===== src/rtl/visitor_pkg.sv =====
// Shared types for the visitor direction counter: FSM states and BCD digit type.
package visitor_pkg;

    typedef enum logic [2:0] {
        IDLE,
        A1,
        AB_IN,
        B_LAST,
        B1,
        AB_OUT,
        A_LAST,
        WAIT_CLR
    } dir_state_t;

    typedef logic [3:0] bcd_digit_t;

    localparam bcd_digit_t BCD_MAX = 4'd9;

endpackage


===== src/rtl/half_adder.sv =====
// Single-bit half adder cell used to build the ripple incrementer chain.
module half_adder (
    input  logic a,
    input  logic b,
    output logic sum,
    output logic carry
);

    assign sum   = a ^ b;
    assign carry = a & b;

endmodule


===== src/rtl/sensor_conditioner.sv =====
// Two-flop synchroniser followed by a run-length debouncer for one beam sensor.
// The debounced level flips only after DB_CYCLES consecutive synchronised
// samples disagree with it, giving 2 + DB_CYCLES cycles from raw to level.
module sensor_conditioner
    import visitor_pkg::*;
#(
    parameter int DB_CYCLES = 4
) (
    input  logic clk,
    input  logic rst_n,
    input  logic raw,
    output logic level
);

    localparam int CW = (DB_CYCLES > 1) ? $clog2(DB_CYCLES) : 1;

    logic          sync1;
    logic          sync2;
    logic [CW-1:0] run_cnt;

    // Bring the asynchronous raw sensor into the clock domain.
    always_ff @(posedge clk or negedge rst_n) begin
        if (!rst_n) begin
            sync1 <= 1'b0;
            sync2 <= 1'b0;
        end else begin
            sync1 <= raw;
            sync2 <= sync1;
        end
    end

    // Count consecutive disagreeing samples; accept the new level on the last one.
    always_ff @(posedge clk or negedge rst_n) begin
        if (!rst_n) begin
            level   <= 1'b0;
            run_cnt <= '0;
        end else if (sync2 == level) begin
            run_cnt <= '0;
        end else if (run_cnt == CW'(DB_CYCLES - 1)) begin
            level   <= sync2;
            run_cnt <= '0;
        end else begin
            run_cnt <= run_cnt + 1'b1;
        end
    end

endmodule


===== src/rtl/visitor_dir_counter.sv =====
// Bidirectional visitor counter: conditions two doorway sensors, decodes the
// crossing direction and maintains a saturating binary and BCD occupancy count.
module visitor_dir_counter
    import visitor_pkg::*;
#(
    parameter int MAX_COUNT = 99,
    parameter int CNT_W     = 7,
    parameter int DB_CYCLES = 4
) (
    input  logic             clk,
    input  logic             rst_n,
    input  logic             sens_a,
    input  logic             sens_b,
    output logic [CNT_W-1:0] count,
    output logic [3:0]       bcd_tens,
    output logic [3:0]       bcd_ones,
    output logic             entry_pulse,
    output logic             exit_pulse,
    output logic             full,
    output logic             empty,
    output logic             reject_pulse
);

    logic a_lvl;
    logic b_lvl;

    dir_state_t state;
    dir_state_t next_state;
    logic       commit_entry;
    logic       commit_exit;

    logic [CNT_W-1:0] operand;
    logic [CNT_W-1:0] chain_sum;
    logic [CNT_W-1:0] chain_carry;
    logic [CNT_W-1:0] next_bin;

    bcd_digit_t tens_q;
    bcd_digit_t ones_q;
    bcd_digit_t tens_next;
    bcd_digit_t ones_next;

    sensor_conditioner #(.DB_CYCLES(DB_CYCLES)) u_cond_a (
        .clk   (clk),
        .rst_n (rst_n),
        .raw   (sens_a),
        .level (a_lvl)
    );

    sensor_conditioner #(.DB_CYCLES(DB_CYCLES)) u_cond_b (
        .clk   (clk),
        .rst_n (rst_n),
        .raw   (sens_b),
        .level (b_lvl)
    );

    // Direction FSM state register.
    always_ff @(posedge clk or negedge rst_n) begin
        if (!rst_n) begin
            state <= IDLE;
        end else begin
            state <= next_state;
        end
    end

    // Next-state decode; a commit fires in the cycle the FSM heads back to IDLE.
    always_comb begin
        next_state   = state;
        commit_entry = 1'b0;
        commit_exit  = 1'b0;
        unique case (state)
            IDLE: begin
                if (a_lvl && !b_lvl)      next_state = A1;
                else if (!a_lvl && b_lvl) next_state = B1;
                else if (a_lvl && b_lvl)  next_state = WAIT_CLR;
            end
            A1: begin
                if (a_lvl && b_lvl)        next_state = AB_IN;
                else if (!a_lvl && !b_lvl) next_state = IDLE;
            end
            AB_IN: begin
                if (!a_lvl && b_lvl) begin
                    next_state = B_LAST;
                end else if (!a_lvl && !b_lvl) begin
                    next_state   = IDLE;
                    commit_entry = 1'b1;
                end
            end
            B_LAST: begin
                if (a_lvl) begin
                    next_state = AB_IN;
                end else if (!b_lvl) begin
                    next_state   = IDLE;
                    commit_entry = 1'b1;
                end
            end
            B1: begin
                if (a_lvl && b_lvl)        next_state = AB_OUT;
                else if (!a_lvl && !b_lvl) next_state = IDLE;
            end
            AB_OUT: begin
                if (a_lvl && !b_lvl) begin
                    next_state = A_LAST;
                end else if (!a_lvl && !b_lvl) begin
                    next_state  = IDLE;
                    commit_exit = 1'b1;
                end
            end
            A_LAST: begin
                if (b_lvl) begin
                    next_state = AB_OUT;
                end else if (!a_lvl) begin
                    next_state  = IDLE;
                    commit_exit = 1'b1;
                end
            end
            WAIT_CLR: begin
                if (!a_lvl && !b_lvl) next_state = IDLE;
            end
            default: next_state = IDLE;
        endcase
    end

    // Shared half-adder chain: x+1 directly, x-1 computed as ~(~x + 1).
    always_comb begin
        operand  = commit_exit ? ~count : count;
        next_bin = commit_exit ? ~chain_sum : chain_sum;
    end

    assign chain_carry[0] = 1'b1;

    for (genvar gi = 0; gi < CNT_W - 1; gi++) begin : g_inc_chain
        half_adder u_ha (
            .a     (operand[gi]),
            .b     (chain_carry[gi]),
            .sum   (chain_sum[gi]),
            .carry (chain_carry[gi+1])
        );
    end

    assign chain_sum[CNT_W-1] = operand[CNT_W-1] ^ chain_carry[CNT_W-1];

    // Parallel BCD step so the digits move on the same edge as the binary count.
    always_comb begin
        tens_next = tens_q;
        ones_next = ones_q;
        if (commit_exit) begin
            if (ones_q == 4'd0) begin
                ones_next = BCD_MAX;
                tens_next = tens_q - 4'd1;
            end else begin
                ones_next = ones_q - 4'd1;
            end
        end else begin
            if (ones_q == BCD_MAX) begin
                ones_next = 4'd0;
                tens_next = tens_q + 4'd1;
            end else begin
                ones_next = ones_q + 4'd1;
            end
        end
    end

    // Apply a committed crossing to the count, or flag it when saturated.
    always_ff @(posedge clk or negedge rst_n) begin
        if (!rst_n) begin
            count        <= '0;
            tens_q       <= '0;
            ones_q       <= '0;
            entry_pulse  <= 1'b0;
            exit_pulse   <= 1'b0;
            reject_pulse <= 1'b0;
        end else begin
            entry_pulse  <= 1'b0;
            exit_pulse   <= 1'b0;
            reject_pulse <= 1'b0;
            if (commit_entry) begin
                if (!full) begin
                    count       <= next_bin;
                    tens_q      <= tens_next;
                    ones_q      <= ones_next;
                    entry_pulse <= 1'b1;
                end else begin
                    reject_pulse <= 1'b1;
                end
            end else if (commit_exit) begin
                if (!empty) begin
                    count      <= next_bin;
                    tens_q     <= tens_next;
                    ones_q     <= ones_next;
                    exit_pulse <= 1'b1;
                end else begin
                    reject_pulse <= 1'b1;
                end
            end
        end
    end

    assign full     = (count == CNT_W'(MAX_COUNT));
    assign empty    = (count == '0);
    assign bcd_tens = tens_q;
    assign bcd_ones = ones_q;

endmodule


===== config.mk =====
export PLATFORM = ihp-sg13g2
export DESIGN_NAME = visitor_dir_counter
export DESIGN_NICKNAME = d
export VERILOG_FILES = /design/src/rtl/visitor_pkg.sv /design/src/rtl/half_adder.sv /design/src/rtl/sensor_conditioner.sv /design/src/rtl/visitor_dir_counter.sv
export SDC_FILE = /design/constraint.sdc
export NUM_CORES = 1
export LEC_CHECK = 0
export ABC_AREA = 0
export BUFFER_PORTS_ARGS = -buffer_cell sg13g2_buf_2
export CORE_MARGIN = 22
export CORE_UTILIZATION = 40
export DETAILED_ROUTE_END_ITERATION = 16
export HOLD_SLACK_MARGIN = 0.1
export PLACE_DENSITY = 0.63
export SLEW_MARGIN = 5
export SYNTH_ARGS = -nofsm -noshare
export SYNTH_HDL_FRONTEND = slang
export SYNTH_SLANG_ARGS = --single-unit

===== constraint.sdc =====
create_clock -name clk -period 1.5 [get_ports clk]
set_clock_uncertainty 0.1 [all_clocks]
set_input_delay 0.3 -clock clk [delete_from_list [all_inputs] [get_ports clk]]
set_output_delay 0.3 -clock clk [all_outputs]
set_load 0.03 [all_outputs]

===== ihp-sg13g2_excerpts/config.mk =====
# Excerpt of ihp-sg13g2/config.mk
# The design's config.mk overrides what is set with ?=.
export DONT_USE_CELLS += \
sg13g2_lgcp_1 \
sg13g2_sighold \
sg13g2_slgcp_1 \
sg13g2_dfrbp_2
export CORE_MARGIN ?= 17.5
export PLACE_DENSITY ?= 0.65
export MIN_ROUTING_LAYER    ?= Metal2
export MAX_ROUTING_LAYER    ?= Metal5

===== ihp-sg13g2_excerpts/tech.lef =====
# Excerpt of ihp-sg13g2/lef/sg13g2_tech.lef
LAYER Metal2
  TYPE ROUTING ;
  DIRECTION VERTICAL ;
  PITCH 0.48 ;
  WIDTH 0.20 ;
END Metal2
LAYER Metal3
  TYPE ROUTING ;
  DIRECTION HORIZONTAL ;
  PITCH 0.42 ;
  WIDTH 0.20 ;
END Metal3
LAYER Metal4
  TYPE ROUTING ;
  DIRECTION VERTICAL ;
  PITCH 0.48 ;
  WIDTH 0.20 ;
END Metal4
LAYER Metal5
  TYPE ROUTING ;
  DIRECTION HORIZONTAL ;
  PITCH 0.42 ;
  WIDTH 0.20 ;
END Metal5
# Excerpt of ihp-sg13g2/lef/sg13g2_stdcell.lef
SITE CoreSite
  CLASS CORE ;
  SIZE 0.48 BY 3.78 ;
END CoreSite

===== ihp-sg13g2_excerpts/setRC.tcl =====
# Excerpt of ihp-sg13g2/setRC.tcl
# Resistance in kohm and capacitance in pF, per um of wire. Final timing uses extracted values instead.
set_layer_rc -layer Metal2 -resistance 2.53519E-03 -capacitance 1.69121E-04
set_layer_rc -layer Metal3 -resistance 1.54329E-03 -capacitance 1.82832E-04
set_layer_rc -layer Metal4 -resistance 6.31424E-04 -capacitance 1.66454E-04
set_layer_rc -layer Metal5 -resistance 6.84051E-04 -capacitance 8.57431E-05
set_wire_rc -signal -resistance 2.07259E-03 -capacitance 1.73072E-04
set_wire_rc -clock -resistance 2.48603E-03 -capacitance 1.44812E-04

===== ihp-sg13g2_excerpts/cells.lib =====
/* Excerpt of the cell library that the flow read, with its values unchanged. Cells: for some kinds
   of gate, the type with the most instances after synthesis of run 1. Some cells of the worst setup
   path after synthesis of run 1 are included. Some of that path's arcs have their delay table, with
   only the index points near the path's slews and loads. Where several tables fit an arc's edges,
   the slowest sets its delay; tables that set no delay on this path are left out. Further tables
   are examples, with their first few index points only. Other cells, attributes and tables are
   omitted. */
/* ihp-sg13g2/lib/sg13g2_stdcell_typ_1p20V_25C.lib */
library (sg13g2_stdcell_typ_1p20V_25C) {
  delay_model : table_lookup;
  capacitive_load_unit (1,pf);
  leakage_power_unit : "1pW";
  time_unit : "1ns";
  voltage_unit : "1V";
  nom_temperature : 25;
  nom_voltage : 1.2;
  operating_conditions (sg13g2_stdcell_typ_1p20V_25C) {
    process : 1;
    temperature : 25;
    voltage : 1.2;
  }
  lu_table_template (TIMING_DELAY_7x7ds1) {
    variable_1 : input_net_transition;
    variable_2 : total_output_net_capacitance;
  }
  power_lut_template (passive_POWER_7x1ds1) {
    variable_1 : input_transition_time;
  }
  cell (sg13g2_a21o_2) {
    area : 14.5152;
    pin (X) {
      direction : "output";
      function : "((A1*A2)+B1)";
      max_capacitance : 0.6;
      timing () {
        related_pin : "B1";
        timing_sense : positive_unate;
        timing_type : combinational;
        when : "(A1 * !A2)";
        cell_rise (TIMING_DELAY_7x7ds1) {
          index_1 ("0.0186, 0.0966, 0.174");
          index_2 ("0.001, 0.0468");
          values ( \
            "0.0559497, 0.12724", \
            "0.0929691, 0.166065", \
            "0.116477, 0.192599" \
          );
        }
      }
    }
    pin (A1) {
      direction : "input";
      capacitance : 0.00289873;
      rise_capacitance : 0.00286464;
      fall_capacitance : 0.00293283;
    }
    pin (A2) {
      direction : "input";
      capacitance : 0.00289238;
      rise_capacitance : 0.00291945;
      fall_capacitance : 0.00286531;
    }
    pin (B1) {
      direction : "input";
      capacitance : 0.00274853;
      rise_capacitance : 0.00279527;
      fall_capacitance : 0.00270179;
    }
  }
  cell (sg13g2_buf_2) {
    area : 9.072;
    pin (X) {
      direction : "output";
      function : "A";
      max_capacitance : 0.6;
      timing () {
        related_pin : "A";
        timing_sense : positive_unate;
        timing_type : combinational;
        cell_fall (TIMING_DELAY_7x7ds1) {
          index_1 ("0.0966, 0.174, 0.3294");
          index_2 ("0.001, 0.0468");
          values ( \
            "0.0973287, 0.160149", \
            "0.121182, 0.185907", \
            "0.154834, 0.224317" \
          );
        }
      }
    }
    pin (A) {
      direction : "input";
      capacitance : 0.00261926;
      rise_capacitance : 0.002663;
      fall_capacitance : 0.00257552;
    }
  }
  cell (sg13g2_buf_4) {
    area : 14.5152;
    pin (X) {
      direction : "output";
      function : "A";
      max_capacitance : 1.2;
      timing () {
        related_pin : "A";
        timing_sense : positive_unate;
        timing_type : combinational;
        cell_rise (TIMING_DELAY_7x7ds1) {
          index_1 ("0.0966, 0.174");
          index_2 ("0.001, 0.0936");
          values ( \
            "0.112562, 0.189354", \
            "0.142069, 0.221334" \
          );
        }
      }
    }
    pin (A) {
      direction : "input";
      capacitance : 0.00370215;
      rise_capacitance : 0.0038592;
      fall_capacitance : 0.00354511;
    }
  }
  cell (sg13g2_dfrbpq_1) {
    area : 48.9888;
    cell_leakage_power : 510.516;
    pin (Q) {
      direction : "output";
      function : "IQ";
      max_capacitance : 0.3;
      timing () {
        related_pin : "CLK";
        timing_sense : non_unate;
        timing_type : rising_edge;
        cell_fall (TIMING_DELAY_7x7ds1) {
          index_1 ("0.0186, 0.0966");
          index_2 ("0.0234, 0.039, 0.0648");
          values ( \
            "0.209118, 0.243731, 0.300859", \
            "0.246853, 0.281603, 0.338701" \
          );
        }
      }
    }
    pin (CLK) {
      direction : "input";
      capacitance : 0.00276968;
      rise_capacitance : 0.00296935;
      fall_capacitance : 0.00253673;
      internal_power () {
        rise_power (passive_POWER_7x1ds1) {
          index_1 ("0.0186, 0.0966, 0.174");
          values ( \
            "0.0110468, 0.0106605, 0.0106869" \
          );
        }
      }
    }
    pin (D) {
      direction : "input";
      capacitance : 0.00141962;
      rise_capacitance : 0.00140953;
      fall_capacitance : 0.00142972;
    }
    pin (RESET_B) {
      direction : "input";
      capacitance : 0.00508666;
      rise_capacitance : 0.00509659;
      fall_capacitance : 0.00507838;
    }
    ff (IQ,IQN) {
      clear : "RESET_B'";
      clocked_on : "CLK";
      next_state : "D";
    }
  }
  cell (sg13g2_inv_1) {
    area : 5.4432;
    cell_leakage_power : 63.0032;
    pin (Y) {
      direction : "output";
      function : "!(A)";
      max_capacitance : 0.3;
    }
    pin (A) {
      direction : "input";
      capacitance : 0.00286745;
      rise_capacitance : 0.0029192;
      fall_capacitance : 0.00281571;
    }
  }
  cell (sg13g2_nand2_1) {
    area : 7.2576;
    cell_leakage_power : 81.2456;
    pin (Y) {
      direction : "output";
      function : "!(A*B)";
      max_capacitance : 0.3;
    }
    pin (A) {
      direction : "input";
      capacitance : 0.00288593;
      rise_capacitance : 0.00292764;
      fall_capacitance : 0.00284422;
    }
    pin (B) {
      direction : "input";
      capacitance : 0.00297812;
      rise_capacitance : 0.00309603;
      fall_capacitance : 0.0028602;
    }
  }
  cell (sg13g2_nor2_2) {
    area : 10.8864;
    pin (Y) {
      direction : "output";
      function : "!(A+B)";
      max_capacitance : 0.3;
      timing () {
        related_pin : "A";
        timing_sense : negative_unate;
        timing_type : combinational;
        cell_fall (TIMING_DELAY_7x7ds1) {
          index_1 ("0.0186, 0.0966, 0.174");
          index_2 ("0.001, 0.0234");
          values ( \
            "0.0236448, 0.0508169", \
            "0.0488899, 0.091966", \
            "0.0630889, 0.119788" \
          );
        }
      }
    }
    pin (A) {
      direction : "input";
      capacitance : 0.00580332;
      rise_capacitance : 0.0057576;
      fall_capacitance : 0.00584904;
    }
    pin (B) {
      direction : "input";
      capacitance : 0.00560432;
      rise_capacitance : 0.00575112;
      fall_capacitance : 0.00545751;
    }
  }
  cell (sg13g2_o21ai_1) {
    area : 9.072;
    cell_leakage_power : 126.64;
    pin (Y) {
      direction : "output";
      function : "!((A1+A2)*B1)";
      max_capacitance : 0.3;
    }
    pin (A1) {
      direction : "input";
      capacitance : 0.00337155;
      rise_capacitance : 0.00346418;
      fall_capacitance : 0.00327892;
    }
    pin (A2) {
      direction : "input";
      capacitance : 0.0033406;
      rise_capacitance : 0.00352754;
      fall_capacitance : 0.00315366;
    }
    pin (B1) {
      direction : "input";
      capacitance : 0.00320963;
      rise_capacitance : 0.00329962;
      fall_capacitance : 0.00311964;
    }
  }
  cell (sg13g2_or4_2) {
    area : 16.3296;
    pin (X) {
      direction : "output";
      function : "(A+B+C+D)";
      max_capacitance : 0.6;
      timing () {
        related_pin : "B";
        timing_sense : positive_unate;
        timing_type : combinational;
        cell_fall (TIMING_DELAY_7x7ds1) {
          index_1 ("0.0186, 0.0966");
          index_2 ("0.001, 0.0468");
          values ( \
            "0.226724, 0.332151", \
            "0.253257, 0.358617" \
          );
        }
      }
    }
    pin (A) {
      direction : "input";
      capacitance : 0.00256792;
      rise_capacitance : 0.0025786;
      fall_capacitance : 0.00255723;
    }
    pin (B) {
      direction : "input";
      capacitance : 0.00249513;
      rise_capacitance : 0.00252724;
      fall_capacitance : 0.00246302;
    }
    pin (C) {
      direction : "input";
      capacitance : 0.0024635;
      rise_capacitance : 0.00251222;
      fall_capacitance : 0.00241478;
    }
    pin (D) {
      direction : "input";
      capacitance : 0.00237806;
      rise_capacitance : 0.00248319;
      fall_capacitance : 0.00227294;
    }
  }
  cell (sg13g2_xnor2_1) {
    area : 14.5152;
    cell_leakage_power : 194.767;
    pin (Y) {
      direction : "output";
      function : "!(A^B)";
      max_capacitance : 0.3;
    }
    pin (A) {
      direction : "input";
      capacitance : 0.00562179;
      rise_capacitance : 0.00565498;
      fall_capacitance : 0.0055886;
    }
    pin (B) {
      direction : "input";
      capacitance : 0.00508831;
      rise_capacitance : 0.00510961;
      fall_capacitance : 0.00506701;
    }
  }
  cell (sg13g2_xor2_1) {
    area : 14.5152;
    pin (X) {
      direction : "output";
      function : "(A^B)";
      max_capacitance : 0.3;
      timing () {
        related_pin : "B";
        timing_sense : positive_unate;
        timing_type : combinational;
        when : "!A";
        cell_fall (TIMING_DELAY_7x7ds1) {
          index_1 ("0.0186, 0.0966");
          index_2 ("0.001, 0.0234");
          values ( \
            "0.0809645, 0.141876", \
            "0.112178, 0.174534" \
          );
        }
      }
    }
    pin (A) {
      direction : "input";
      capacitance : 0.00574527;
      rise_capacitance : 0.00581365;
      fall_capacitance : 0.00567688;
    }
    pin (B) {
      direction : "input";
      capacitance : 0.00513561;
      rise_capacitance : 0.00521677;
      fall_capacitance : 0.00505445;
    }
  }
}

# Yosys cells after proc, flatten, opt, wreduce, memory -nomap -nowiden
# Cells that the tools add are included.
word_totals:
  ff_bits: 31
  latch_bits: 0
  ram_bits: 0
  romBits: 0
  input_bits: 4
  out_inout_bits: 20
  wordCells: 124
  mem_count: 0
op_classes:
  addsub: 6
  n_mul: 0
  n_div: 0
  n_lt_le_gt_ge: 0
  eq_ne: 18
  n_shift: 0
  mux: 55
  bitwise_logic: 16
  reduce_logical: 14
op_table:
  columns: ["operator", "count"]
  rows:
  - ["4-bit two-way mux", 14]
  - ["7-bit two-way mux", 6]
  - ["3-bit two-way mux", 12]
  - ["3-bit one-hot mux with 8 select lines", 1]
  - ["1-bit two-way mux", 16]
  - ["7-bit inverter", 2]
  - ["3-bit == test (second input constant)", 4]
  - ["4-bit by 1-bit adder with 4-bit output (second input constant)", 2]
  - ["2-bit two-way mux", 4]
  - ["4-bit by 1-bit subtractor with 4-bit output (second input constant)", 2]
  - ["7-bit == test (second input constant)", 1]
  - ["7-bit logical NOT", 1]
  - ["3-bit by 2-bit == test with 1-bit output (second input constant)", 2]
  - ["3-bit AND reduction", 2]
  - ["1-bit bitwise XOR", 6]
  - ["1-bit AND", 5]
  - ["2-bit by 1-bit adder with 2-bit output (second input constant)", 2]
  - ["2-bit == test (second input constant)", 2]
  - ["4-bit == test (second input constant)", 1]
  - ["1-bit logical AND", 4]
  - ["4-bit logical NOT", 1]
  - ["4-bit inequality test (second input constant)", 1]
  - ["1-bit one-hot mux with 2 select lines", 2]
  - ["2-bit AND reduction", 2]
  - ["10 further kinds", 14]

# Logic depth before layout (Yosys ltp)
# Gate-level depths: netlist of run 1.
logic_depth:
  ltp_word: 17
  depth_mapped: 9
  ltp_nobuf: 6

# Hierarchy
# Synthesis of run 1 repeated with hierarchy kept, for this count alone.
unflattened:
  hier_cells: 173
  hier_area_um2: 3068.1
by_module_without_submodules:
  columns: ["mod", "n_inst", "cells_each", "area_each_um2", "seq_area_each_um2"]
  rows:
  - ["visitor_dir_counter", 1, 139, 2291.5, 1028.8]
  - ["sensor_conditioner", 2, 11, 317.5, 244.9]
  - ["half_adder", 6, 2, 23.6, 0.0]

# Worst setup path before layout of run 1
# No wires, ideal clock.
synth_path:
  kind: "register to register"
  start: "register count[0]"
  end: "register tens_q[1], in the netlist bcd_tens[1]"
  setup_time_ns: 0.129
  arrival_ns: 1.148
  required_ns: 1.271
  path_slack_ns: 0.123
  stages_incl_launch_ff: 8
  n_path_buf: 2
  period_less_slack_ns: 1.377
  path_cell_list: "dfrbpq_1 -> buf_2 -> or4_2 -> a221oi_1 -> buf_4 -> a21o_2 -> nor2_2 -> xor2_1"
synth_between:
  elab_chain_len: 3
  word_cells_on_any_way: 5
  cone_classes: "3 x eq/ne; 2 x reduce/logical"
synth_rtl:
  columns: ["element", "line_no", "text"]
  rows:
  - ["start: declaration", "visitor_dir_counter.sv:14", "output logic [CNT_W-1:0] count,"]
  - ["start signal: assignment", "visitor_dir_counter.sv:178", "count <= next_bin;"]
  - ["start signal: assignment", "visitor_dir_counter.sv:187", "count <= next_bin;"]
  - ["7-bit == test or 7-bit logical NOT (tied branches)", "visitor_dir_counter.sv:198, visitor_dir_counter.sv:199", null]
  - ["2-bit inequality test (no line) or 2-bit by 1-bit inequality test with 1-bit output (tied branches)", null, null]
  - ["3-bit AND reduction (no line) *", null, null]
  - ["end signal: assignment", "visitor_dir_counter.sv:179", "tens_q <= tens_next;"]
  - ["end signal: assignment", "visitor_dir_counter.sv:188", "tens_q <= tens_next;"]
  - ["end: declaration", "visitor_dir_counter.sv:37", "bcd_digit_t tens_q;"]
# Every way passes the cells marked *; elsewhere a longest branch is shown, timed or not.
# A chain may end at the register's enable or synchronous reset.

# Worst setup path after layout of run 1
layout_path:
  start: "register count[0]"
  end: "output empty"
layout_between:
  elab_chain_len: 1
layout_rtl:
  columns: ["element", "line_no", "text"]
  rows:
  - ["7-bit logical NOT", "visitor_dir_counter.sv:199", "assign empty = (count == '0);"]
  - ["end: declaration", "visitor_dir_counter.sv:20", "output logic empty,"]
# Every way passes these cells.

# Use of the excerpt's cells after synthesis of run 1
synth_cells_by_type:
  columns: ["cell_type", "count", "area_um2"]
  rows:
  - ["dfrbpq_1", 31, 1518.7]
  - ["o21ai_1", 16, 145.2]
  - ["xnor2_1", 14, 203.2]
  - ["nand2_1", 12, 87.1]
  - ["inv_1", 10, 54.4]
  - ["xor2_1", 8, 116.1]
  - ["buf_2", 4, 36.3]
  - ["buf_4", 2, 29.0]
  - ["nor2_2", 2, 21.8]
  - ["or4_2", 1, 16.3]
  - ["a21o_2", 1, 14.5]
  - ["types not in the excerpt (21)", 68, 752.9]
  - ["total", 169, 2995.5]

# Slew, load and delay along the worst setup path after synthesis of run 1
# No wires, ideal clock.
synth_launch:
  kind: "register to register"
  launch_clk_at_ns: 0.0000
synth_arcs:
  columns: ["cell_type", "pins", "edges", "in_slew_ns", "fanout", "load_pF", "cell_delay_ns"]
  rows:
  - ["dfrbpq_1", "CLK to Q", "rise to fall", 0.0000, 2, 0.0326, 0.2205]
  - ["buf_2", "A to X", "fall to fall", 0.1060, 9, 0.0308, 0.1412]
  - ["or4_2", "B to X", "fall to fall", 0.0605, 3, 0.0087, 0.2586]
  - ["a221oi_1", "A1 to Y", "fall to rise", 0.0622, 1, 0.0039, 0.1484]
  - ["buf_4", "A to X", "rise to rise", 0.1190, 8, 0.0281, 0.1438]
  - ["a21o_2", "B1 to X", "rise to rise", 0.0486, 4, 0.0224, 0.1039]
  - ["nor2_2", "A to Y", "rise to fall", 0.0626, 1, 0.0050, 0.0444]
  - ["xor2_1", "B to X", "fall to fall", 0.0303, 1, 0.0014, 0.0868]
synth_path_end:
  arrival_ns: 1.1476
  required_ns: 1.2709
  path_slack_ns: 0.1233

==> flow_results.xml, run 1 <==
<?xml version="1.0" encoding="UTF-8"?>
<metrics>
  <group name="worst_setup_path">
    <metric name="worstPathCellList" unit="">or4_2 -&gt; inv_1 -&gt; and2_1 -&gt; buf_2</metric>
    <metric name="worst_setup_path_start_kind" unit="">flop</metric>
    <metric name="cp_num_buf_inv" unit="">2</metric>
    <metric name="cp_slowest_cell" unit="">or4_2</metric>
    <metric name="reg2reg_depth" unit="">7</metric>
    <metric name="critical_path_type" unit="">flop to output pin</metric>
    <metric name="regToRegStartpoint" unit="">state[0]$_DFFE_PN0P_</metric>
    <metric name="cp_top_family" unit="">simple AND/OR/NAND/NOR gates</metric>
    <metric name="regToRegSetupSlack" unit="ns">0.10</metric>
    <metric name="worst_r2r_endpoint" unit="">bcd_ones[2]$_DFFE_PN0P_</metric>
    <metric name="timing.critical_path.arrival" unit="ns">1.04</metric>
    <metric name="crit_path_max_incr_delay" unit="ns">0.28</metric>
    <metric name="worstPathRequired" unit="ns">1.10</metric>
    <metric name="setup.worst_path.end_class" unit="">output pin</metric>
    <metric name="worstPathMaxFanout" unit="">4</metric>
  </group>
  <group name="routing">
    <metric name="drc" unit="">0</metric>
    <metric name="dr.first_iter.drc_count" unit="">75</metric>
    <metric name="drt_first_pass_iters" unit="">4</metric>
    <metric name="via_count" unit="">1324</metric>
    <metric name="route.antenna.remaining_nets" unit="">0</metric>
    <metric name="drt-wirelength-per-cell" unit="um">23.4</metric>
    <metric name="drt-vias-per-instance" unit="">6.16</metric>
    <metric name="routed_wirelength" unit="um">5030</metric>
  </group>
  <group name="synth">
    <metric name="number_of_instances_in_the_synthesized_netlist" unit="">169</metric>
    <metric name="post-synth-top-area-cell" unit="">dfrbpq_1</metric>
    <metric name="cell_with_the_most_instances_after_synthesis" unit="">dfrbpq_1</metric>
    <metric name="synth_top_area_share" unit="%">50.7</metric>
    <metric name="synth.cells.most_frequent" unit="">dfrbpq_1 (31), o21ai_1 (16), xnor2_1 (14)</metric>
    <metric name="ys_ff_latch" unit="">31</metric>
    <metric name="netlist_area" unit="sq um">3000</metric>
    <metric name="synth.yosys.seq_area_share" unit="%">50.7</metric>
    <metric name="postSynth.topFlopCell" unit="">dfrbpq_1</metric>
    <metric name="yosys.cell_types.count" unit="">32</metric>
    <metric name="top_cells_by_area_in_the_synthesized_netlist" unit="">dfrbpq_1 (51%), xnor2_1 (6.8%), o21ai_1 (4.8%), xor2_1 (3.9%), nand2_1 (2.9%)</metric>
    <metric name="yosysWarnings" unit="">1</metric>
    <metric name="avgSynthCellArea" unit="sq um">17.7</metric>
    <metric name="synthesis.nets" unit="">173</metric>
  </group>
  <group name="global_routing">
    <metric name="globalRoute.totalOverflow" unit="">0</metric>
    <metric name="antenna_found_initial" unit="">0</metric>
    <metric name="grt_util_all_layers" unit="%">4.32</metric>
    <metric name="first_global_vias" unit="">1339</metric>
    <metric name="grt_pass1_wl" unit="um">8160</metric>
    <metric name="grt_start_max_net_pins" unit="">9</metric>
  </group>
  <group name="floorplan">
    <metric name="tapcell.inserted" unit="">0</metric>
    <metric name="die_height" unit="um">131</metric>
    <metric name="floorplan.core_area" unit="sq um">7190</metric>
    <metric name="die_x" unit="um">131</metric>
    <metric name="rows" unit="">22</metric>
    <metric name="initial_core_util" unit="%">41.7</metric>
    <metric name="floorplan.die_area" unit="sq um">17000</metric>
    <metric name="num_io_pins" unit="">24</metric>
  </group>
  <group name="sta">
    <metric name="drv_slew" unit="">0</metric>
    <metric name="final-setup-viol-count" unit="">0</metric>
    <metric name="period_minus_slack" unit="ns">1.44</metric>
    <metric name="final.setup.tns" unit="ns">0</metric>
    <metric name="drv_fanout" unit="">0</metric>
    <metric name="hold_viol_final" unit="">0</metric>
    <metric name="worst_slew_margin_relative_to_its_limit" unit="%">88.4</metric>
    <metric name="setup_repair_after_global_routing_missed_its_margin" unit="">no</metric>
    <metric name="timing.final.crit_share" unit="%">95.8</metric>
    <metric name="maxClockFrequency" unit="MHz">696</metric>
    <metric name="tightest_slew" unit="ns">0.290</metric>
  </group>
  <group name="clock_tree">
    <metric name="h-tree-depth" unit="">3</metric>
    <metric name="clock-sinks" unit="">31</metric>
    <metric name="cts-root-to-sink-buffers" unit="">2</metric>
    <metric name="worstSkewPairLatency" unit="ns">0.22</metric>
    <metric name="tritoncts.num_buffers" unit="">9</metric>
    <metric name="post-cts-setup-buffers" unit="">0</metric>
    <metric name="clk_pin_slew" unit="ns">0.04</metric>
    <metric name="clockRootBuffer" unit="">buf_4</metric>
    <metric name="tritoncts" unit="">done</metric>
  </group>
  <group name="placed_design">
    <metric name="port_buffers" unit="">23</metric>
    <metric name="gp_routability_congestion" unit="">0.501</metric>
    <metric name="dp_hpwl" unit="um">3840</metric>
    <metric name="detailed_place.area" unit="sq um">3220</metric>
  </group>
  <group name="layout">
    <metric name="antennaDiodeCount" unit="">0</metric>
    <metric name="final_layout_size_suffix_gt1_share" unit="%">19.1</metric>
    <metric name="post_route_standard_cell_area_excluding_fillers" unit="sq um">3420</metric>
    <metric name="area_growth_syn_to_layout" unit="%">14.1</metric>
    <metric name="nets" unit="">220</metric>
  </group>
  <group name="min_path">
    <metric name="hold-path-endpoint" unit="">bcd_tens[3]$_DFFE_PN0P_</metric>
    <metric name="hold_depth" unit="">1</metric>
    <metric name="hp-start" unit="">bcd_tens[3]$_DFFE_PN0P_</metric>
    <metric name="hp-class" unit="">flop to flop</metric>
  </group>
  <group name="status">
    <metric name="status" unit="">completed</metric>
  </group>
  <group name="power">
    <metric name="ir_drop" unit="uV">4800</metric>
    <metric name="leakage" unit="nW">251</metric>
    <metric name="power-per-cell-area" unit="nW/um^2">961</metric>
  </group>
  <group name="job">
    <metric name="cap_violations" unit="">0</metric>
  </group>
</metrics>
## worst max path at each step
stage | slack, ns | cells after the start | end | from
final | 0.06 | 4 | empty | count[0]$_DFFE_PN0P_
after global routing | 0.0003 | 4 | empty | count[5]$_DFFE_PN0P_
after CTS | 0.03 | 4 | empty | count[5]$_DFFE_PN0P_
after detailed placement | 0.12 | 7 | bcd_ones[2]$_DFFE_PN0P_ | state[0]$_DFFE_PN0P_
after global placement | 0.14 | 6 | count[5]$_DFFE_PN0P_ | count[5]$_DFFE_PN0P_
after floorplan | 0.12 | 7 | bcd_tens[1]$_DFFE_PN0P_ | count[0]$_DFFE_PN0P_
## report_power, final
group / switching, mW / internal [mW]
sequential: 0.164 / 1.50
combinational: 0.724 / 0.488
clock: 0.187 / 0.221
## state kept, by name (all words and copies together), names as in the netlist
| name | count |
|---|---|
| u_cond_a.sync1 | 1 |
| u_cond_b.sync2 | 1 |
| entry_pulse | 1 |
| u_cond_b.level | 1 |
| u_cond_b.sync1 | 1 |
| bcd_tens | 4 |
| u_cond_a.sync2 | 1 |
| bcd_ones | 4 |
| u_cond_b.run_cnt | 2 |
| count | 7 |
| reject_pulse | 1 |
| exit_pulse | 1 |
| u_cond_a.level | 1 |
| state | 3 |
| u_cond_a.run_cnt | 2 |
## worst register-to-register path, stage delays in order (launching register included)
cell and delay, ns:
dfrbpq_1 0.24, xor2_1 0.18, and3_1 0.18, buf_1 0.19, nand3_1 0.13, a21oi_1 0.08, a221oi_1 0.06, a21o_1 0.13
## layout by cell type, fill, tap and decap left out, drive strengths merged
cell type and n:
or3 3, buf 52, and2 2, nor4 2, inv 11, or4 2
xor2 8, xnor2 14, nand3 7, nand2b 1, nand2 12, a221oi 3
a22oi 2, nor2b 3, nand4 7, dfrbpq 31, mux2 3, and3 3
nor3 2, a21oi 11, dlygate4sd3 4, a21o 3, and4 1, nor2 11
nand3b 1, o21ai 16
## cells by family (layout without fill, tap and decap cells)
family,count (synthesis),in the layout,synth area share [%]
mux,3,3,1.82
buf+inv,21,67,6.30
simple gates,57,57,18.3
compound gates,35,35,12.2
xor+xnor,22,22,10.7
flops,31,31,50.7
## timing repair
item | CTS | global route
resized for setup | 0 | 1
hold buffers | 4 | 0
endpoints found under the hold margin | 4 | 0
setup endpoints to repair | 0 | 1
## stage by stage
step / std cells / total power, mW / worst slack, ns / hold slack (ns) / util, %
final: 215 / 3.29 / 0.0633 / 0.179 / 47.6
after detailed placement: 201 / 2.89 / 0.117 / 0.0842 / 44.7
after floorplan: 169 / 2.59 / 0.123 / 0.0836 / -
after global placement: 201 / 2.85 / 0.137 / 0.0841 / 44.7
after CTS: 215 / 3.31 / 0.0283 / 0.183 / 47.6
after global routing: 215 / 3.47 / 0.000276 / 0.195 / 47.6
## routing by layer
metal	track usage (%)	wire length [um]	up-vias	part of all wire (%)
Metal1	-	-	705	-
Metal2	11.0	2630	596	52
Metal3	6.70	2260	21	45
Metal4	0.135	106	2	2.1
Metal5	0	33	-	0.66
## area by class of cell
class                           count  area, sq um
Sequential cell                    31         1520
Clock inverter                      1         5.44
Fill cell                         433         3770
Timing Repair Buffer               47          419
Clock buffer                        9          131
Inverter                           10         54.4
Multi-Input combinational cell    117         1290
Note: power is estimated with default switching activity, not from simulation.
==> run 2, diff against run 1 <==
- CELL_PAD_IN_SITES_DETAIL_PLACEMENT: unset -> 2
- CELL_PAD_IN_SITES_GLOBAL_PLACEMENT: unset -> 2
- CORE_UTILIZATION: 40 -> 39
- PLACE_DENSITY: 0.63 -> 0.84
==> flow_results.xml, run 2 (synthesized netlist as in run 1, its figures left out) <==
<?xml version="1.0" encoding="UTF-8"?>
<metrics>
  <group name="status">
    <metric name="status" unit="">completed</metric>
  </group>
  <group name="sta">
    <metric name="drv_slew" unit="">0</metric>
    <metric name="maxClockFrequency" unit="MHz">695</metric>
    <metric name="holdWs" unit="ns">0.187</metric>
    <metric name="hold_viol_final" unit="">0</metric>
    <metric name="tightest_slew" unit="ns">0.251</metric>
    <metric name="drv_fanout" unit="">0</metric>
    <metric name="period_minus_slack" unit="ns">1.44</metric>
    <metric name="timing.final.crit_share" unit="%">95.9</metric>
    <metric name="worst_slew_margin_relative_to_its_limit" unit="%">90.0</metric>
    <metric name="setup_slack" unit="ns">0.0610</metric>
    <metric name="final-setup-viol-count" unit="">0</metric>
  </group>
  <group name="clock_tree">
    <metric name="tritoncts" unit="">done</metric>
    <metric name="cts-root-to-sink-buffers" unit="">2</metric>
    <metric name="clockRootBuffer" unit="">buf_4</metric>
    <metric name="clock-sinks" unit="">31</metric>
    <metric name="clk_pin_slew" unit="ns">0.04</metric>
    <metric name="worstSkewPairLatency" unit="ns">0.22</metric>
    <metric name="tritoncts.num_buffers" unit="">9</metric>
    <metric name="h-tree-depth" unit="">3</metric>
  </group>
  <group name="layout">
    <metric name="registers.top_by_ff_count" unit="">count</metric>
    <metric name="antennaDiodeCount" unit="">0</metric>
    <metric name="largest_reg_flops" unit="">7</metric>
    <metric name="num-fill-cells" unit="">503</metric>
    <metric name="post_route_standard_cell_area_excluding_fillers" unit="sq um">3450</metric>
    <metric name="area_growth_syn_to_layout" unit="%">15.0</metric>
    <metric name="final_core_utilization" unit="%">45.4</metric>
    <metric name="commonest_non_fill_non_tap_cells_in_the_layout" unit="">dfrbpq_1 (29), buf_2 (24), buf_1 (19)</metric>
    <metric name="layout_commonest_cell" unit="">dfrbpq_1</metric>
    <metric name="nets" unit="">221</metric>
    <metric name="final_layout_size_suffix_gt1_share" unit="%">21.3</metric>
  </group>
  <group name="placed_design">
    <metric name="gp_routability_congestion" unit="">0.525</metric>
    <metric name="port_buffers" unit="">23</metric>
    <metric name="detailed_place.area" unit="sq um">3220</metric>
    <metric name="dp_hpwl" unit="um">5170</metric>
    <metric name="placement.setup.worst_slack" unit="ns">0.0892</metric>
  </group>
  <group name="routing">
    <metric name="route.antenna.remaining_nets" unit="">0</metric>
    <metric name="metal4WireLength" unit="um">194</metric>
    <metric name="drt-wirelength-per-cell" unit="um">30.7</metric>
    <metric name="metal2_length" unit="um">3770</metric>
    <metric name="via_count" unit="">1396</metric>
    <metric name="drt_first_pass_iters" unit="">4</metric>
    <metric name="drt-vias-per-instance" unit="">6.46</metric>
    <metric name="drc" unit="">0</metric>
    <metric name="wl_metal3" unit="um">2670</metric>
    <metric name="dr.first_iter.drc_count" unit="">65</metric>
    <metric name="routed_wirelength" unit="um">6630</metric>
  </group>
  <group name="worst_setup_path">
    <metric name="crit_path_max_incr_delay" unit="ns">0.26</metric>
    <metric name="setup.worst_path.start" unit="">count[5]$_DFFE_PN0P_</metric>
    <metric name="regToRegStartpoint" unit="">state[1]$_DFFE_PN0P_</metric>
    <metric name="timing.critical_path.arrival" unit="ns">1.04</metric>
    <metric name="critical_path_type" unit="">flop to output pin</metric>
    <metric name="worst-path-stages" unit="">4</metric>
    <metric name="reg2reg_depth" unit="">7</metric>
    <metric name="cp_top_family" unit="">simple AND/OR/NAND/NOR gates</metric>
    <metric name="worstPathMaxFanout" unit="">6</metric>
    <metric name="cp_slowest_cell" unit="">or4_2</metric>
    <metric name="regToRegSetupSlack" unit="ns">0.12</metric>
    <metric name="worst_setup_path_start_kind" unit="">flop</metric>
    <metric name="setup.worst_path.end_class" unit="">output pin</metric>
    <metric name="cp_num_buf_inv" unit="">2</metric>
    <metric name="worstPathRequired" unit="ns">1.10</metric>
    <metric name="worstPathCellList" unit="">or4_2 -&gt; inv_1 -&gt; and2_2 -&gt; buf_4</metric>
    <metric name="worst_r2r_endpoint" unit="">bcd_ones[2]$_DFFE_PN0P_</metric>
    <metric name="worst_setup_path_endpoint" unit="">empty</metric>
  </group>
  <group name="global_routing">
    <metric name="antenna_found_initial" unit="">0</metric>
    <metric name="grt_start_max_net_pins" unit="">9</metric>
    <metric name="globalRoute.totalOverflow" unit="">0</metric>
    <metric name="grt_util_all_layers" unit="%">5.47</metric>
    <metric name="grtUsagemetal2" unit="%">14.9</metric>
    <metric name="grt_pass1_wl" unit="um">10400</metric>
    <metric name="first_global_vias" unit="">1509</metric>
    <metric name="gr-max-usage-layer" unit="">Metal2</metric>
    <metric name="grtUsagemetal4" unit="%">0.296</metric>
    <metric name="metal3_usage" unit="%">7.63</metric>
  </group>
  <group name="floorplan">
    <metric name="tapcell.inserted" unit="">0</metric>
    <metric name="initial_core_util" unit="%">39.4</metric>
    <metric name="die_x" unit="um">132</metric>
    <metric name="floorplan.die_area" unit="sq um">17300</metric>
    <metric name="num_io_pins" unit="">24</metric>
    <metric name="die_height" unit="um">132</metric>
    <metric name="floorplan.core_area" unit="sq um">7600</metric>
    <metric name="rows" unit="">23</metric>
  </group>
  <group name="power">
    <metric name="totalPowerFinal" unit="mW">3.42</metric>
    <metric name="power-per-cell-area" unit="nW/um^2">992</metric>
    <metric name="clock_power_share" unit="%">12.3</metric>
    <metric name="ir_drop" unit="uV">5480</metric>
    <metric name="seqPwrFrac" unit="%">49.5</metric>
    <metric name="swShare" unit="%">34.9</metric>
    <metric name="leakage" unit="nW">270</metric>
    <metric name="power_report.internal_total" unit="mW">2.23</metric>
    <metric name="combPwrFrac" unit="%">38.3</metric>
    <metric name="net-switching-power" unit="mW">1.19</metric>
  </group>
  <group name="job">
    <metric name="cap_violations" unit="">0</metric>
  </group>
  <group name="min_path">
    <metric name="hp-class" unit="">flop to flop</metric>
  </group>
</metrics>
-- run 2: cell types whose count changed in the layout (fill, tap and decap cells not counted), sizes merged --
cell	change
buf	+1
-- run 2: routing by layer --
layer   share of wire (%)  up-vias
Metal1                  -      701
Metal4                2.9        0
Metal2                 57      666
Metal3                 40       29
Metal5                  0        -
-- run 2: worst register-to-register path: stages (launching register included) --
cell and delay, ns:
dfrbpq_1 0.23, xor2_1 0.18, and3_1 0.18, buf_1 0.17
nand3_1 0.13, a21oi_1 0.09, a221oi_1 0.06, a21o_1 0.12
-- run 2: repair_timing --
item                                    CTS  global route
hold buffers                              4             0
setup buffers                             0             1
resized for setup                         0             6
endpoints found under the hold margin     4             0
endpoints found under the setup margin    0             5
-- run 2: worst min path at each step --
stage | start | end | cells past startpoint | slack (ns)
floorplan | u_cond_a.sync1$_DFF_PN0_ | u_cond_a.sync2$_DFF_PN0_ | 0 | 0.08
global route | u_cond_b.run_cnt[0]$_DFF_PN0_ | u_cond_b.run_cnt[0]$_DFF_PN0_ | 1 | 0.20
finish | u_cond_b.run_cnt[0]$_DFF_PN0_ | u_cond_b.run_cnt[0]$_DFF_PN0_ | 1 | 0.19
global placement | u_cond_a.sync1$_DFF_PN0_ | u_cond_a.sync2$_DFF_PN0_ | 0 | 0.09
CTS | u_cond_b.run_cnt[0]$_DFF_PN0_ | u_cond_b.run_cnt[0]$_DFF_PN0_ | 1 | 0.19
detailed placement | u_cond_a.sync1$_DFF_PN0_ | u_cond_a.sync2$_DFF_PN0_ | 0 | 0.09
-- run 2: area by class of cell --
cell class	count	area, sq um	area share, %
sequential	31	1520	44.2
clock buffer	9	131	3.79
timing repair buffer	48	435	12.6
clock inverter	1	5.44	0.158
multi-input combinational	117	1300	37.7
inverter	10	54.4	1.58
-- run 2: power by group through the flow --
stage                     sequential [mW]  combinational (mW)  clock [mW]
final                                1.69                1.31       0.419
after global routing                 1.72                1.42       0.461
after CTS                            1.68                1.31       0.428
after detailed placement             1.69                1.29           0
after global placement               1.67                1.19           0
after floorplan                      1.79               0.800           0
-- run 2: through the flow --
step,setup TNS [ns],instances
2_1_floorplan,0,169
3_3_place_gp,0,201
3_5_place_dp,0,201
4_1_cts,0,215
5_1_grt,-0.0194,216
6_report,0,216
==> run 3, diff against run 2 <==
- ABC_AREA: 0 -> 1
- CORE_UTILIZATION: 39 -> 37
==> flow_results.xml, run 3 <==
<?xml version="1.0" encoding="UTF-8"?>
<metrics>
  <group name="synth">
    <metric name="post-synth-top-area-cell" unit="">dfrbpq_1</metric>
    <metric name="number_of_instances_in_the_synthesized_netlist" unit="">202</metric>
    <metric name="netlist_area" unit="sq um">3020</metric>
    <metric name="yosysWarnings" unit="">1</metric>
    <metric name="synth.cells.most_frequent" unit="">nand2_1 (33), dfrbpq_1 (31), inv_1 (27)</metric>
    <metric name="synth_top_area_share" unit="%">50.4</metric>
    <metric name="avgSynthCellArea" unit="sq um">14.9</metric>
    <metric name="ys_ff_latch" unit="">31</metric>
    <metric name="yosys.cell_types.count" unit="">23</metric>
    <metric name="cell_with_the_most_instances_after_synthesis" unit="">nand2_1</metric>
    <metric name="postSynth.topFlopCell" unit="">dfrbpq_1</metric>
    <metric name="top_cells_by_area_in_the_synthesized_netlist" unit="">dfrbpq_1 (50%), nand2_1 (7.9%), xnor2_1 (7.2%), nor2_1 (5.3%), nand3_1 (5.1%)</metric>
    <metric name="synthesis.nets" unit="">206</metric>
    <metric name="synth.yosys.seq_area_share" unit="%">50.4</metric>
  </group>
  <group name="sta">
    <metric name="final-setup-viol-count" unit="">0</metric>
    <metric name="holdWs" unit="ns">0.102</metric>
    <metric name="hold_viol_final" unit="">0</metric>
    <metric name="drv_slew" unit="">0</metric>
    <metric name="worst_slew_margin_relative_to_its_limit" unit="%">89.1</metric>
    <metric name="drv_fanout" unit="">0</metric>
    <metric name="maxClockFrequency" unit="MHz">683</metric>
    <metric name="tightest_slew" unit="ns">0.274</metric>
    <metric name="timing.final.crit_share" unit="%">97.6</metric>
    <metric name="period_minus_slack" unit="ns">1.46</metric>
  </group>
  <group name="layout">
    <metric name="num-fill-cells" unit="">540</metric>
    <metric name="sequential_cell_area" unit="sq um">1520</metric>
    <metric name="final_core_utilization" unit="%">44.8</metric>
    <metric name="nets" unit="">257</metric>
    <metric name="commonest_non_fill_non_tap_cells_in_the_layout" unit="">nand2_1 (33), dfrbpq_1 (29), inv_1 (28)</metric>
    <metric name="largest_reg_flops" unit="">7</metric>
    <metric name="layout_commonest_cell" unit="">nand2_1</metric>
    <metric name="fin_cells" unit="">252</metric>
    <metric name="area_occupied_by_multi_input_gates" unit="sq um">1270</metric>
    <metric name="area_growth_syn_to_layout" unit="%">16.0</metric>
    <metric name="antennaDiodeCount" unit="">0</metric>
    <metric name="registers.top_by_ff_count" unit="">count</metric>
    <metric name="final_layout_size_suffix_gt1_share" unit="%">19.0</metric>
  </group>
  <group name="placed_design">
    <metric name="place.detailed.instances" unit="">235</metric>
    <metric name="gp_routability_congestion" unit="">0.488</metric>
    <metric name="port_buffers" unit="">23</metric>
    <metric name="dp_hpwl" unit="um">4900</metric>
  </group>
  <group name="floorplan">
    <metric name="initial_core_util" unit="%">38.6</metric>
    <metric name="tapcell.inserted" unit="">0</metric>
    <metric name="num_io_pins" unit="">24</metric>
    <metric name="floorplan.die_area" unit="sq um">18000</metric>
    <metric name="die_x" unit="um">134</metric>
    <metric name="floorplan.core_area" unit="sq um">7800</metric>
    <metric name="die_height" unit="um">134</metric>
    <metric name="rows" unit="">23</metric>
  </group>
  <group name="global_routing">
    <metric name="first_global_vias" unit="">1688</metric>
    <metric name="grt_util_all_layers" unit="%">5.22</metric>
    <metric name="antenna_found_initial" unit="">0</metric>
    <metric name="grt_pass1_wl" unit="um">10100</metric>
    <metric name="grt_start_max_net_pins" unit="">9</metric>
    <metric name="globalRoute.totalOverflow" unit="">0</metric>
  </group>
  <group name="power">
    <metric name="net-switching-power" unit="mW">1.06</metric>
    <metric name="combPwrFrac" unit="%">34.7</metric>
    <metric name="power-per-cell-area" unit="nW/um^2">896</metric>
    <metric name="swShare" unit="%">34.0</metric>
    <metric name="ir_drop" unit="uV">6670</metric>
    <metric name="clock_power_share" unit="%">13.6</metric>
    <metric name="leakage" unit="nW">278</metric>
    <metric name="seqPwrFrac" unit="%">51.7</metric>
    <metric name="power_report.internal_total" unit="mW">2.07</metric>
  </group>
  <group name="clock_tree">
    <metric name="tritoncts" unit="">done</metric>
    <metric name="worstSkewPairLatency" unit="ns">0.23</metric>
    <metric name="clockRootBuffer" unit="">buf_4</metric>
    <metric name="clock-sinks" unit="">31</metric>
    <metric name="cts-root-to-sink-buffers" unit="">2</metric>
    <metric name="clk_pin_slew" unit="ns">0.04</metric>
    <metric name="tritoncts.num_buffers" unit="">9</metric>
    <metric name="h-tree-depth" unit="">3</metric>
  </group>
  <group name="worst_setup_path">
    <metric name="worst_setup_path_start_kind" unit="">flop</metric>
    <metric name="setup.worst_path.end_class" unit="">output pin</metric>
    <metric name="critical_path_type" unit="">flop to output pin</metric>
    <metric name="regToRegSetupSlack" unit="ns">0.07</metric>
    <metric name="worstPathMaxFanout" unit="">4</metric>
    <metric name="worstPathRequired" unit="ns">1.10</metric>
    <metric name="timing.critical_path.arrival" unit="ns">1.06</metric>
  </group>
  <group name="routing">
    <metric name="route.antenna.remaining_nets" unit="">0</metric>
    <metric name="routed_wirelength" unit="um">6460</metric>
    <metric name="dr.first_iter.drc_count" unit="">46</metric>
    <metric name="drt-wirelength-per-cell" unit="um">25.6</metric>
    <metric name="drc" unit="">0</metric>
    <metric name="drt_first_pass_iters" unit="">4</metric>
    <metric name="via_count" unit="">1455</metric>
    <metric name="drt-vias-per-instance" unit="">5.77</metric>
  </group>
  <group name="job">
    <metric name="cap_violations" unit="">0</metric>
  </group>
  <group name="status">
    <metric name="status" unit="">completed</metric>
  </group>
  <group name="min_path">
    <metric name="hp-class" unit="">flop to flop</metric>
  </group>
</metrics>
## run 3: cell count changes after synthesis, moves of 7 or more
cell / change
xor2_1: -7
inv_1: +17
nand3_1: +10
nand2_1: +21
nor2_1: +13
## run 3: per-stage QoR
step | setup WS, ns | area (sq um) | TNS [ns] | power, mW
floorplan | 0.121 | 3020 | 0 | 2.34
global placement | 0.100 | 3280 | 0 | 2.65
detailed placement | 0.0344 | 3280 | 0 | 2.70
CTS | 0.0215 | 3470 | 0 | 3.14
global route | -0.0584 | 3500 | -0.170 | 3.34
finish | 0.0366 | 3500 | 0 | 3.13
## run 3: final timing paths
path / from / endpoint / cells after the start
worst min-delay path: u_cond_b.sync1$_DFF_PN0_ / u_cond_b.sync2$_DFF_PN0_ / 0
worst max-delay path: count[5]$_DFFE_PN0P_ / full / 5
worst max register to register: count[5]$_DFFE_PN0P_ / bcd_ones[3]$_DFFE_PN0P_ / 10
min in group asynchronous: rst_n / state[1]$_DFFE_PN0P_ / 1
worst min register to register: u_cond_b.sync1$_DFF_PN0_ / u_cond_b.sync2$_DFF_PN0_ / 0
max in group asynchronous: rst_n / bcd_tens[3]$_DFFE_PN0P_ / 2
## run 3: cells by family after synthesis
family	share of synthesized area, %
AND/OR/NAND/NOR	26.0
AO/OA/AOI/OAI	8.42
XOR/XNOR	7.70
flip-flops	50.4
buffers and inverters	7.52
## run 3: layout make-up
type / instances / area share (%)
Timing Repair Buffer: 42 / 10.7
Inverter: 32 / 5.55
Sequential cell: 31 / 43.5
Multi-Input combinational cell: 137 / 36.3
Clock buffer: 9 / 3.73
Clock inverter: 1 / 0.156
## run 3: repair_timing
action | CTS | global route
hold buffers | 3 | 0
endpoints found under the setup margin | 0 | 7
setup buffers | 0 | 4
resized for setup | 0 | 2
endpoints found under the hold margin | 3 | 0
## run 3: per-layer routing
metal | GRT usage (%) | routed length (um) | share of wire [%] | vias up
Metal3 | 8.21 | 2710 | 42 | 2
Metal2 | 13.3 | 3750 | 58 | 681
Metal1 | - | - | - | 772
Metal4 | 0 | 3 | 0.046 | 0
Metal5 | 0 | 0 | 0 | -
## run 3: power by group through the flow
stage	Clock, mW	Sequential, mW	Combinational [mW]
finish	0.427	1.62	1.09
detailed placement	0	1.63	1.07
CTS	0.437	1.62	1.09
global placement	0	1.61	1.04
global route	0.470	1.65	1.22
floorplan	0	1.71	0.636
## run 3: worst max-delay path, cell delays in order (launching register included)
cell      delay, ns
dfrbpq_1       0.24
inv_1          0.09
nor3_1         0.13
nand2_1        0.12
inv_1          0.11
buf_2          0.15
